--- src/rtl/nzp_compare_unit.sv ---
// Per-thread signed/unsigned compare into NZP flag registers,
// with a one-entry valid/ready output stage and branch evaluation.
module nzp_compare_unit #(
  parameter int WIDTH   = 8,
  parameter int THREADS = 4
) (
  input  logic                     clk,
  input  logic                     reset,
  input  logic                     in_valid,
  output logic                     in_ready,
  input  logic                     signed_mode,
  input  logic [THREADS-1:0]       thread_mask,
  input  logic [THREADS*WIDTH-1:0] rs,
  input  logic [THREADS*WIDTH-1:0] rt,
  output logic                     out_valid,
  input  logic                     out_ready,
  output logic [THREADS-1:0]       out_mask,
  output logic [THREADS*3-1:0]     out_nzp,
  input  logic [2:0]               br_cond,
  output logic [THREADS-1:0]       br_taken
);

  logic                 valid_q;
  logic [THREADS-1:0]   mask_q;
  logic [THREADS*3-1:0] nzp_q;
  logic [THREADS*3-1:0] flags;
  logic                 accept;

  assign in_ready = !valid_q | out_ready;
  assign accept   = in_valid & in_ready;

  for (genvar i = 0; i < THREADS; i++) begin : g_lane
    logic [WIDTH-1:0] a;
    logic [WIDTH-1:0] b;
    logic [WIDTH:0]   ea;
    logic [WIDTH:0]   eb;
    logic [WIDTH:0]   diff;
    logic [2:0]       f;

    assign a    = rs[i*WIDTH +: WIDTH];
    assign b    = rt[i*WIDTH +: WIDTH];
    // extra top bit makes the subtraction overflow-free
    assign ea   = {signed_mode & a[WIDTH-1], a};
    assign eb   = {signed_mode & b[WIDTH-1], b};
    assign diff = ea - eb;

    always_comb begin
      f = 3'b001;
      unique case (1'b1)
        (a == b):    f = 3'b010;
        diff[WIDTH]: f = 3'b100;
        default:     f = 3'b001;
      endcase
    end

    assign flags[i*3 +: 3] = f;
    assign br_taken[i] = |(nzp_q[i*3 +: 3] & br_cond);
  end

  always_ff @(posedge clk) begin
    if (reset) begin
      valid_q <= 1'b0;
      mask_q  <= '0;
      nzp_q   <= '0;
    end else if (accept) begin
      valid_q <= 1'b1;
      mask_q  <= thread_mask;
      for (int i = 0; i < THREADS; i++) begin
        if (thread_mask[i]) begin
          nzp_q[i*3 +: 3] <= flags[i*3 +: 3];
        end
      end
    end else if (out_ready) begin
      valid_q <= 1'b0;
    end
  end

  assign out_valid = valid_q;
  assign out_mask  = mask_q;
  assign out_nzp   = nzp_q;

endmodule

--- config.mk ---
export PLATFORM = asap7
export DESIGN_NAME = nzp_compare_unit
export DESIGN_NICKNAME = d
export VERILOG_FILES = /design/src/rtl/nzp_compare_unit.sv
export SDC_FILE = /design/constraint.sdc
export NUM_CORES = 1
export LEC_CHECK = 0
export BUFFER_PORTS_ARGS = -buffer_cell BUFx2_ASAP7_75t_R
export CAP_MARGIN = 40
export CORE_MARGIN = 1
export CORE_UTILIZATION = 50
export CORNER = BC
export DETAILED_ROUTE_END_ITERATION = 7
export GPL_ROUTABILITY_DRIVEN = 1
export PLACE_DENSITY = 0.86
export SLEW_MARGIN = 20
export SYNTH_ARGS = -nofsm -noshare
export SYNTH_HDL_FRONTEND = slang
export SYNTH_SLANG_ARGS = --single-unit
--- constraint.sdc ---
# times in ps, capacitances in fF
create_clock -name clk -period 370 [get_ports clk]
set_input_delay 37 -clock clk [delete_from_list [all_inputs] [get_ports clk]]
set_output_delay 37 -clock clk [all_outputs]
set_load 5 [all_outputs]
==> impl_metrics.tcl, run 1 <==
set metrics [dict create \
    status "complete, no violations" \
    grt_pass1_wl_um 994 \
    irDropWorstVdd_mv 1.662 \
    multi_input_area_um2 21.51 \
    syn_inst 236 \
    row_count 28 \
    whs_path_depth 3 \
    postCtsSetupBuffers 0 \
    synthSimpleGateAreaFrac 0.1440 \
    reg2reg_slack_ps 193 \
    grt_pass1_vias 2454 \
    nets 409 \
    core_um2 57.56 \
    final_cell_mix "100 x BUFx2, 58 x INVx1, 20 x OA211x2, 17 x DFFHQNx1, 12 x AO211x2" \
    cts_made_buffers 3 \
    drive_gt1_frac 0.5331 \
    report.final.hold_viol_count 0 \
    start_kind "flip-flop" \
    drt_wl_total_um 597 \
    antenna_left 0 \
    ioPinCount 98 \
    slew_viol_final 0 \
    cts_resized 0 \
    finalCriticalPeriod_ps 176.9 \
    comb_power_share 0.490 \
    r2r_start "out_valid" \
    min-delay-start "in_valid" \
    synth_cell_types 32 \
    yosys.area.top_type "DFFHQNx1" \
    wire_per_inst_um 1.539 \
    dpl.hpwl_um 529.8 \
    clk_pin_slew_ps 23 \
    vias 2439 \
    synth_comb_area_leader "compound AO/OA/AOI/OAI gates" \
    cts_sinks 17 \
    clkPwrFrac 0.205 \
    gp_congestion 0.5216 \
    synth_compound_area_frac 0.4472 \
    dieArea_um2 93.90 \
    worst_pin_slew_ps 52.86 \
    crit_path_max_fanout 9 \
    hold_buffers 0 \
    dp_cells 384 \
    slew_headroom 0.8348 \
    holdCritPathClass "in2reg" \
    grt.overflow.total 0 \
    p_int_uw 163.9 \
    seq_area_um2 4.957 \
    power_leakage_uw 0.02270 \
    yosysWarnings 1 \
    fill_cells 332 \
    layout_setup_ws_ps 193.1 \
    tns_ps 0 \
    dpl_worst_slack_ps 186.2 \
    rsz0062_at_grt "false" \
    seqPwrFrac 0.305 \
    holdPathEnd "out_valid" \
    synthAdderAreaFrac 0 \
    arrival_ps 203 \
    syn_avg_cell_area_um2 0.1253 \
    dieWidth_um 9.690 \
    dieHeight_um 9.690 \
    timing.final.crit_share 0.4780 \
    clkLatencyLatePin_ps 33 \
    start_util 0.5137 \
    n_antenna_cell 0 \
    timing.hold.ws_ps 16.27 \
    crit_type "reg2reg" \
    first_pass_iters 4 \
    grt_max_degree 16 \
    synth_top_area_share 0.1677 \
    ys_top_cells_by_area "DFFHQNx1 17%, AO211x2 9.5%, INVx1 8.6%, OA211x2 7.9%, XNOR2x1 4.7%" \
    dpl_cell_area_um2 37.76 \
    netlist_area_um2 29.57 \
    max_freq_mhz 5654 \
    cts_tree "done" \
    stdcell_count 388 \
    route.detailed.drc 0 \
    rr_endpoint "out_nzp[0]" \
    synth_seq_cells 17 \
    power.switching_uw 91.42 \
    maxCapViolCount 0 \
    reg2reg_depth 5 \
    seq_area_frac_synth 0.1677 \
    cp.required_ps 396 \
    htree_levels 1 \
    viasPerCell 6.286 \
    end_kind "flip-flop" \
    cts_buffer_depth 2 \
    switching_share 0.3581 \
    cts-root-buf "BUFx2" \
    p_per_area_mw_per_mm2 6681 \
    grt.total_usage 0.07892 \
    io_buffers 97 \
    drt_iter0_drc 37 \
    synth_xor_area_frac 0.1361 \
    synthesis.nets 312 \
    design_area_um2 38.21 \
    clock_skew_ps 2.191 \
    setup_viol 0 \
    final_common_cell "BUFx2" \
    syn_to_final_growth_pct 29.24 \
]
power by group through the flow:
stage	logic, uW	registers (uW)	clock network (uW)
after floorplan	87.3	80.3	0
after global placement	124	80.5	0
after detailed placement	125	80.6	0
after CTS	126	77.9	51.9
after global routing	130	78.1	54.3
final	125	77.8	52.3
sequential cells by signal (all words and copies together) (netlist names):
name	flops
out_mask	4
out_nzp	12
out_valid	1
kinds of logic after synthesis:
logic type,Yosys count
compound gates,91
buf+inv,64
simple gates,40
xor+xnor,24
flops,17
metrics by stage:
step                  util  total power (uW)
global route        0.6639             262.7
floorplan                -             167.6
global placement    0.6560             204.4
CTS                 0.6639             255.3
detailed placement  0.6560             206.0
finish              0.6639             255.3
how the worst max path moves through the flow:
stage | start | to | slack (ps) | depth (start not counted)
floorplan | out_valid | out_nzp[0] | 201 | 6
global route | out_valid | out_nzp[0] | 190 | 5
finish | out_valid | out_nzp[0] | 193 | 5
CTS | out_valid | out_nzp[0] | 195 | 5
global placement | in_valid | out_nzp[0] | 188 | 6
detailed placement | in_valid | out_nzp[0] | 186 | 6
routing by layer:
layer	wire length (um)	track usage	up-vias
M7	0	0	-
M6	0	0	0
M5	49	0.04090	0
M4	66	0.02868	59
M3	267	0.1535	151
M2	214	0.1628	1225
M1	-	-	1004
worst max-delay path, stage by stage, from the launching register on:
cell	delay, ps
DFFHQNx1	44
OA21x2	34
AND2x4	24
AND4x1	26
OA211x2	21
AO211x2	17
cell usage after synthesis:
cell type  count
AOI22x1        4
BUFx4          1
AO211x2       12
AO21x1         8
OAI22x1        4
OR3x4          6
AOI21x1        9
AO222x2        4
NOR2x1         4
XNOR2x1        8
AO31x2         4
INVx2          1
OR3x1          2
DFFHQNx1      17
BUFx6f         1
BUFx2          2
XNOR2x2        4
XOR2x1         4
INVx1         58
XOR2x2         8
OAI21x1        8
AND4x1         4
BUFx4f         1
OA21x2         9
AOI211x1       5
NAND2x1        9
OR2x4          1
AOI221x1       4
OA211x2       20
AND3x1         7
AND2x4         4
NAND2x2        3
area by class of cell:
| class | instances | area share |
|---|---|---|
| Multi-Input combinational cell | 155 | 0.5628 |
| Timing Repair Buffer | 97 | 0.1850 |
| Sequential cell | 17 | 0.1297 |
| Inverter | 59 | 0.06791 |
| Tap cell | 56 | 0.04273 |
| Clock buffer | 4 | 0.01183 |
Power figures use the tool's default switching activity.
==> inputs of run 2 (changes only) <==
--- a/config.mk
+++ b/config.mk
@@ -5,6 +5,7 @@
 export SDC_FILE = /design/constraint.sdc
 export NUM_CORES = 1
 export LEC_CHECK = 0
+export ABC_AREA = 1
 export BUFFER_PORTS_ARGS = -buffer_cell BUFx2_ASAP7_75t_R
 export CAP_MARGIN = 40
 export CORE_MARGIN = 1
@@ -12,7 +13,7 @@
 export CORNER = BC
 export DETAILED_ROUTE_END_ITERATION = 7
 export GPL_ROUTABILITY_DRIVEN = 1
-export PLACE_DENSITY = 0.86
+export PLACE_DENSITY = 0.85
 export SLEW_MARGIN = 20
 export SYNTH_ARGS = -nofsm -noshare
 export SYNTH_HDL_FRONTEND = slang
==> constraint.sdc (replaced) <==
# times in ps, capacitances in fF
create_clock -name clk -period 170 [get_ports clk]
set_input_delay 17 -clock clk [delete_from_list [all_inputs] [get_ports clk]]
set_output_delay 17 -clock clk [all_outputs]
set_load 5 [all_outputs]
==> run 2 against run 1 <==
  * Register-to-register slack got worse by 180 ps
  * Largest cell class unchanged
  * Critical endpoint is now out_nzp[6]
  * Largest power group unchanged
  * Highest routed layer unchanged
  * Clock power increased by 120%
  * First-iteration DRC count decreased by 84%
  * Global-route usage decreased by 0.41 points
  * Critical path depth increased by 2
  * Sequential share of layout area decreased by 0.60 points
  * Combinational power increased by 140%
  * Die area increased by 3.8%
  * Synthesized cell count increased by 21%
  * Total power increased by 130%
==> impl_metrics.tcl, run 2 <==
set metrics [dict create \
    hold_buffers 0 \
    cts-root-buf "BUFx2" \
    yosysMostFrequentCell "INVx1" \
    dpl.hpwl_um 526.6 \
    row_count 28 \
    nets 462 \
    core_um2 59.19 \
    crit_type "reg2reg" \
    start_util 0.5234 \
    start_kind "flip-flop" \
    viasPerCell 5.537 \
    cts_made_buffers 3 \
    synthFlopType "DFFHQNx1" \
    synth_cell_types 20 \
    max_freq_mhz 6271 \
    dpl_worst_slack_ps 13.46 \
    status "complete, no violations" \
    layout_setup_ws_ps 10.54 \
    yosysWarnings 1 \
    end_kind "flip-flop" \
    slew_viol_final 0 \
    htree_levels 1 \
    synth_top_area_share 0.1600 \
    seq_area_frac_synth 0.1600 \
    antenna_left 0 \
    cts_buffer_depth 2 \
    syn_avg_cell_area_um2 0.1087 \
    worst_path_most_repeated_cell "AOI21x1" \
    dpl_cell_area_um2 39.61 \
    irDropWorstVdd_mv 4.066 \
    finalCriticalPeriod_ps 159.5 \
    final_common_cell "BUFx2" \
    yosys.area.top_type "DFFHQNx1" \
    rsz0062_at_grt "false" \
    setup_viol 0 \
    max_stage_delay_ps 47 \
    syn_inst 285 \
    crit_path_max_fanout 6 \
    wire_per_inst_um 1.281 \
    grt.overflow.total 0 \
    ioPinCount 98 \
    netlist_area_um2 30.98 \
    design_area_um2 40.07 \
    maxCapViolCount 0 \
    arrival_ps 184 \
    io_buffers 97 \
    n_antenna_cell 0 \
    grt_pass1_wl_um 967 \
    postCtsSetupBuffers 0 \
    tns_ps 0 \
    synth_common_cells "69 x INVx1, 38 x NOR2x1, 31 x NAND2x1" \
    slowest_stage "DFFHQNx1" \
    clock_skew_ps 2.800 \
    cts_sinks 17 \
    final_cell_mix "100 x BUFx2, 69 x INVx1, 38 x NOR2x1, 31 x NAND2x1, 22 x AOI21x1" \
    cts_resized 0 \
    finalPower_uw 588.1 \
    gp_congestion 0.5273 \
    cp.required_ps 194 \
    route.detailed.drc 0 \
    crit_path_cell_trace "NOR2x2 > INVx3 > AND3x1 > INVx1 > AOI21x1 > OAI21x1 > AOI21x1" \
    holdCritPathClass "in2reg" \
    p_per_area_mw_per_mm2 14680 \
    final_util 0.6768 \
    vias 2442 \
    largest_reg_flops 12 \
    multi_input_area_um2 22.86 \
    grt_max_degree 14 \
    drive_gt1_frac 0.3662 \
    syn_to_final_growth_pct 29.32 \
    async_flop_share 0 \
    ys_top_cells_by_area "DFFHQNx1 16%, NOR2x1 11%, INVx1 9.7%, NAND2x1 8.8%, AOI21x1 8.3%" \
    synthesis.nets 361 \
    dieArea_um2 97.44 \
    worst_pin_slew_ps 48.64 \
    grt.total_usage 0.07485 \
    fill_cells 351 \
    synth_seq_cells 17 \
    drt_iter0_drc 6 \
    clkLatencyLatePin_ps 33 \
    dieHeight_um 9.871 \
    reg2reg_slack_ps 11 \
    dieWidth_um 9.871 \
    critical_path_buf_inv_count 2 \
    drt_wl_total_um 565 \
    grt_pass1_vias 2624 \
    cts_tree "done" \
    first_pass_iters 4 \
    power_leakage_uw 0.02367 \
    crit_family "flip-flops" \
    slew_headroom 0.8480 \
    report.final.hold_viol_count 0 \
    seq_area_um2 4.957 \
    clk_pin_slew_ps 24 \
    timing.final.crit_share 0.9380 \
]
run 2: metal layers:
metal / GRT usage / routed length, um / vias up
M7: 0 / 0 / -
M6: 0 / 0 / 0
M5: 0.04823 / 61 / 0
M4: 0.02935 / 61 / 55
M3: 0.1491 / 257 / 144
M2: 0.1405 / 185 / 1188
M1: - / - / 1055
run 2: path summary, 6_finish.rpt:
kind,from,cells after the start,to
min reg2reg,out_nzp[1],1,out_nzp[1]
min,reset,2,out_nzp[9]
max reg2reg,out_valid,7,out_nzp[6]
max,out_valid,7,out_nzp[6]
run 2: area by class of cell:
type,instances,area share
inverter,70,0.07715
tap,56,0.04076
timing repair buffer,97,0.1765
sequential,17,0.1237
clock buffer,4,0.01128
multi-input combinational,197,0.5706
run 2: logic make-up after synthesis:
family	share of synthesized area
buffers and inverters	0.1021
AND/OR/NAND/NOR	0.3059
AO/OA/AOI/OAI	0.2800
flip-flops	0.1600
XOR/XNOR	0.1520
run 2: through the flow:
stage                     hold WS [ps]  std cells
after floorplan                  21.83        285
after global placement           40.25        437
after detailed placement         39.81        437
after CTS                        1.356        441
after global routing             1.309        441
final                            2.051        441
run 2: report_power, final:
| part | internal (uW) | switching [uW] | leakage [uW] |
|---|---|---|---|
| Combinational | 132 | 173 | 0.0206 |
| Clock | 63.5 | 50.1 | 0.000359 |
| Sequential | 163 | 6.49 | 0.00276 |
==> inputs of run 3 (changes only) <==
==> constraint.sdc (replaced) <==
# times in ps, capacitances in fF
create_clock -name clk -period 184 [get_ports clk]
set_input_delay 18.4 -clock clk [delete_from_list [all_inputs] [get_ports clk]]
set_output_delay 18.4 -clock clk [all_outputs]
set_load 5 [all_outputs]
==> run 3 against run 2 <==
  * Final cell count unchanged
  * Combinational power decreased by 7.2%
  * Sequential power decreased by 8%
  * Non-clock buffer count unchanged
  * Clock-buffer cell count unchanged
  * Clock skew decreased by 1.1 ps
  * Maximum frequency decreased by 0.96%
  * Critical endpoint is now out_nzp[0]
  * Highest routed layer unchanged
==> impl_metrics.tcl, run 3 (synthesis gave the netlist of run 2 again) <==
set metrics [dict create \
    arrival_ps 183 \
    dpl.hpwl_um 536.9 \
    row_count 28 \
    path_depth 7 \
    rsz0062_at_grt "false" \
    stdcell_count 441 \
    holdCritPathClass "in2reg" \
    n_antenna_cell 0 \
    wire_per_inst_um 1.293 \
    maxCapViolCount 0 \
    drt_wl_total_um 570 \
    grt_pass1_wl_um 980 \
    vias 2468 \
    crit_path_cell_trace "NOR2x2 > INVx3 > AND3x1 > INVx1 > NOR2x1 > OAI21x1 > AOI21x1" \
    start_util 0.5234 \
    dieHeight_um 9.871 \
    gp_congestion 0.5319 \
    critical_path_buf_inv_count 2 \
    reg2reg_depth 7 \
    cp.required_ps 206 \
    grt_max_degree 14 \
    gr-usage-m4 0.02935 \
    dpl_cell_area_um2 39.61 \
    dieArea_um2 97.44 \
    max_stage_delay_ps 48 \
    crit_family "simple AND/OR/NAND/NOR gates" \
    clock_skew_ps 1.744 \
    p_per_area_mw_per_mm2 12850 \
    cts-root-buf "BUFx2" \
    dp_cells 437 \
    use_m3 0.1466 \
    power_leakage_uw 0.02349 \
    crit_path_max_fanout 6 \
    route.detailed.drc 0 \
    final_common_cell "BUFx2" \
    drt_iter0_drc 16 \
    crit_type "reg2reg" \
    grt.overflow.total 0 \
    ioPinCount 98 \
    fill_cells 353 \
    slew_headroom 0.8402 \
    use_m2 0.1458 \
    design_area_um2 39.91 \
    reg2reg_slack_ps 23 \
    status "complete, no violations" \
    io_buffers 97 \
    timing.final.crit_share 0.8750 \
    whs_path_depth 3 \
    htree_levels 1 \
    report.final.hold_viol_count 0 \
    grt_busiest_layer "M3" \
    viasPerCell 5.596 \
    r2r_start "out_valid" \
    postCtsSetupBuffers 0 \
    clkLatencyLatePin_ps 33 \
    slowest_stage "DFFHQNx1" \
    drive_gt1_frac 0.3662 \
    dieWidth_um 9.871 \
    nets 462 \
    finalCriticalPeriod_ps 161.0 \
    cts_tree "done" \
    cts_resized 0 \
    timing.hold.ws_ps 3.243 \
    tns_ps 0 \
    cts_buffer_depth 2 \
    setup_viol 0 \
    first_pass_iters 4 \
    core_um2 59.19 \
    slew_viol_final 0 \
    holdPathEnd "out_nzp[3]" \
    min-delay-start "thread_mask[1]" \
    irDropWorstVdd_mv 3.083 \
    syn_to_final_growth_pct 28.80 \
    final_cell_mix "101 x BUFx2, 69 x INVx1, 38 x NOR2x1, 31 x NAND2x1, 22 x AOI21x1" \
    end_kind "flip-flop" \
    grt.total_usage 0.07548 \
    cts_sinks 17 \
    cts_made_buffers 3 \
    max_freq_mhz 6211 \
    hold_buffers 0 \
    worst_pin_slew_ps 51.14 \
    largest_reg_flops 12 \
    start_kind "flip-flop" \
    clk_pin_slew_ps 22 \
    layout_setup_ws_ps 23.00 \
    grt_pass1_vias 2623 \
    dpl_worst_slack_ps 26.61 \
    rr_endpoint "out_nzp[0]" \
    antenna_left 0 \
]
run 3: cell type report:
class / count / area, um2 / share of cell area
well taps: 56 / 1.633 / 0.04092
repair buffers: 97 / 7.071 / 0.1772
flip-flops and latches: 17 / 4.957 / 0.1242
clock buffers: 4 / 0.2916 / 0.007307
inverters: 70 / 3.091 / 0.07746
multi-input cells: 197 / 22.86 / 0.5729
run 3: where the power goes:
| part | internal (uW) | total [uW] | switching (uW) |
|---|---|---|---|
| registers | 150 | 156 | 5.98 |
| logic | 122 | 283 | 160 |
| clock network | 29.1 | 74.0 | 45.0 |
| total | 302 | 513 | 211 |
run 3: worst max-delay path by stage:
stage               startpoint          to  slack, ps
floorplan            out_valid  out_nzp[6]         27
global placement     out_valid  out_nzp[9]         30
detailed placement   out_valid  out_nzp[9]         27
CTS                  out_valid  out_nzp[9]         25
global route         out_valid  out_nzp[9]         19
finish               out_valid  out_nzp[0]         23
run 3: stage by stage:
stage                 util  total power, uW
floorplan                -            365.3
global placement    0.6692            442.4
detailed placement  0.6692            445.9
CTS                 0.6741            514.6
global route        0.6741            529.8
finish              0.6741            512.8
run 3: worst min-delay path, stage by stage:
cell     delay, ps
BUFx2           11
AO21x1          14
AOI21x1          7
run 3: per-layer routing:
layer / vias up / wire length (um)
M1: 1059 / -
M2: 1206 / 186
M3: 144 / 256
M4: 59 / 66
M5: 0 / 62
M6: 0 / 0
M7: - / 0
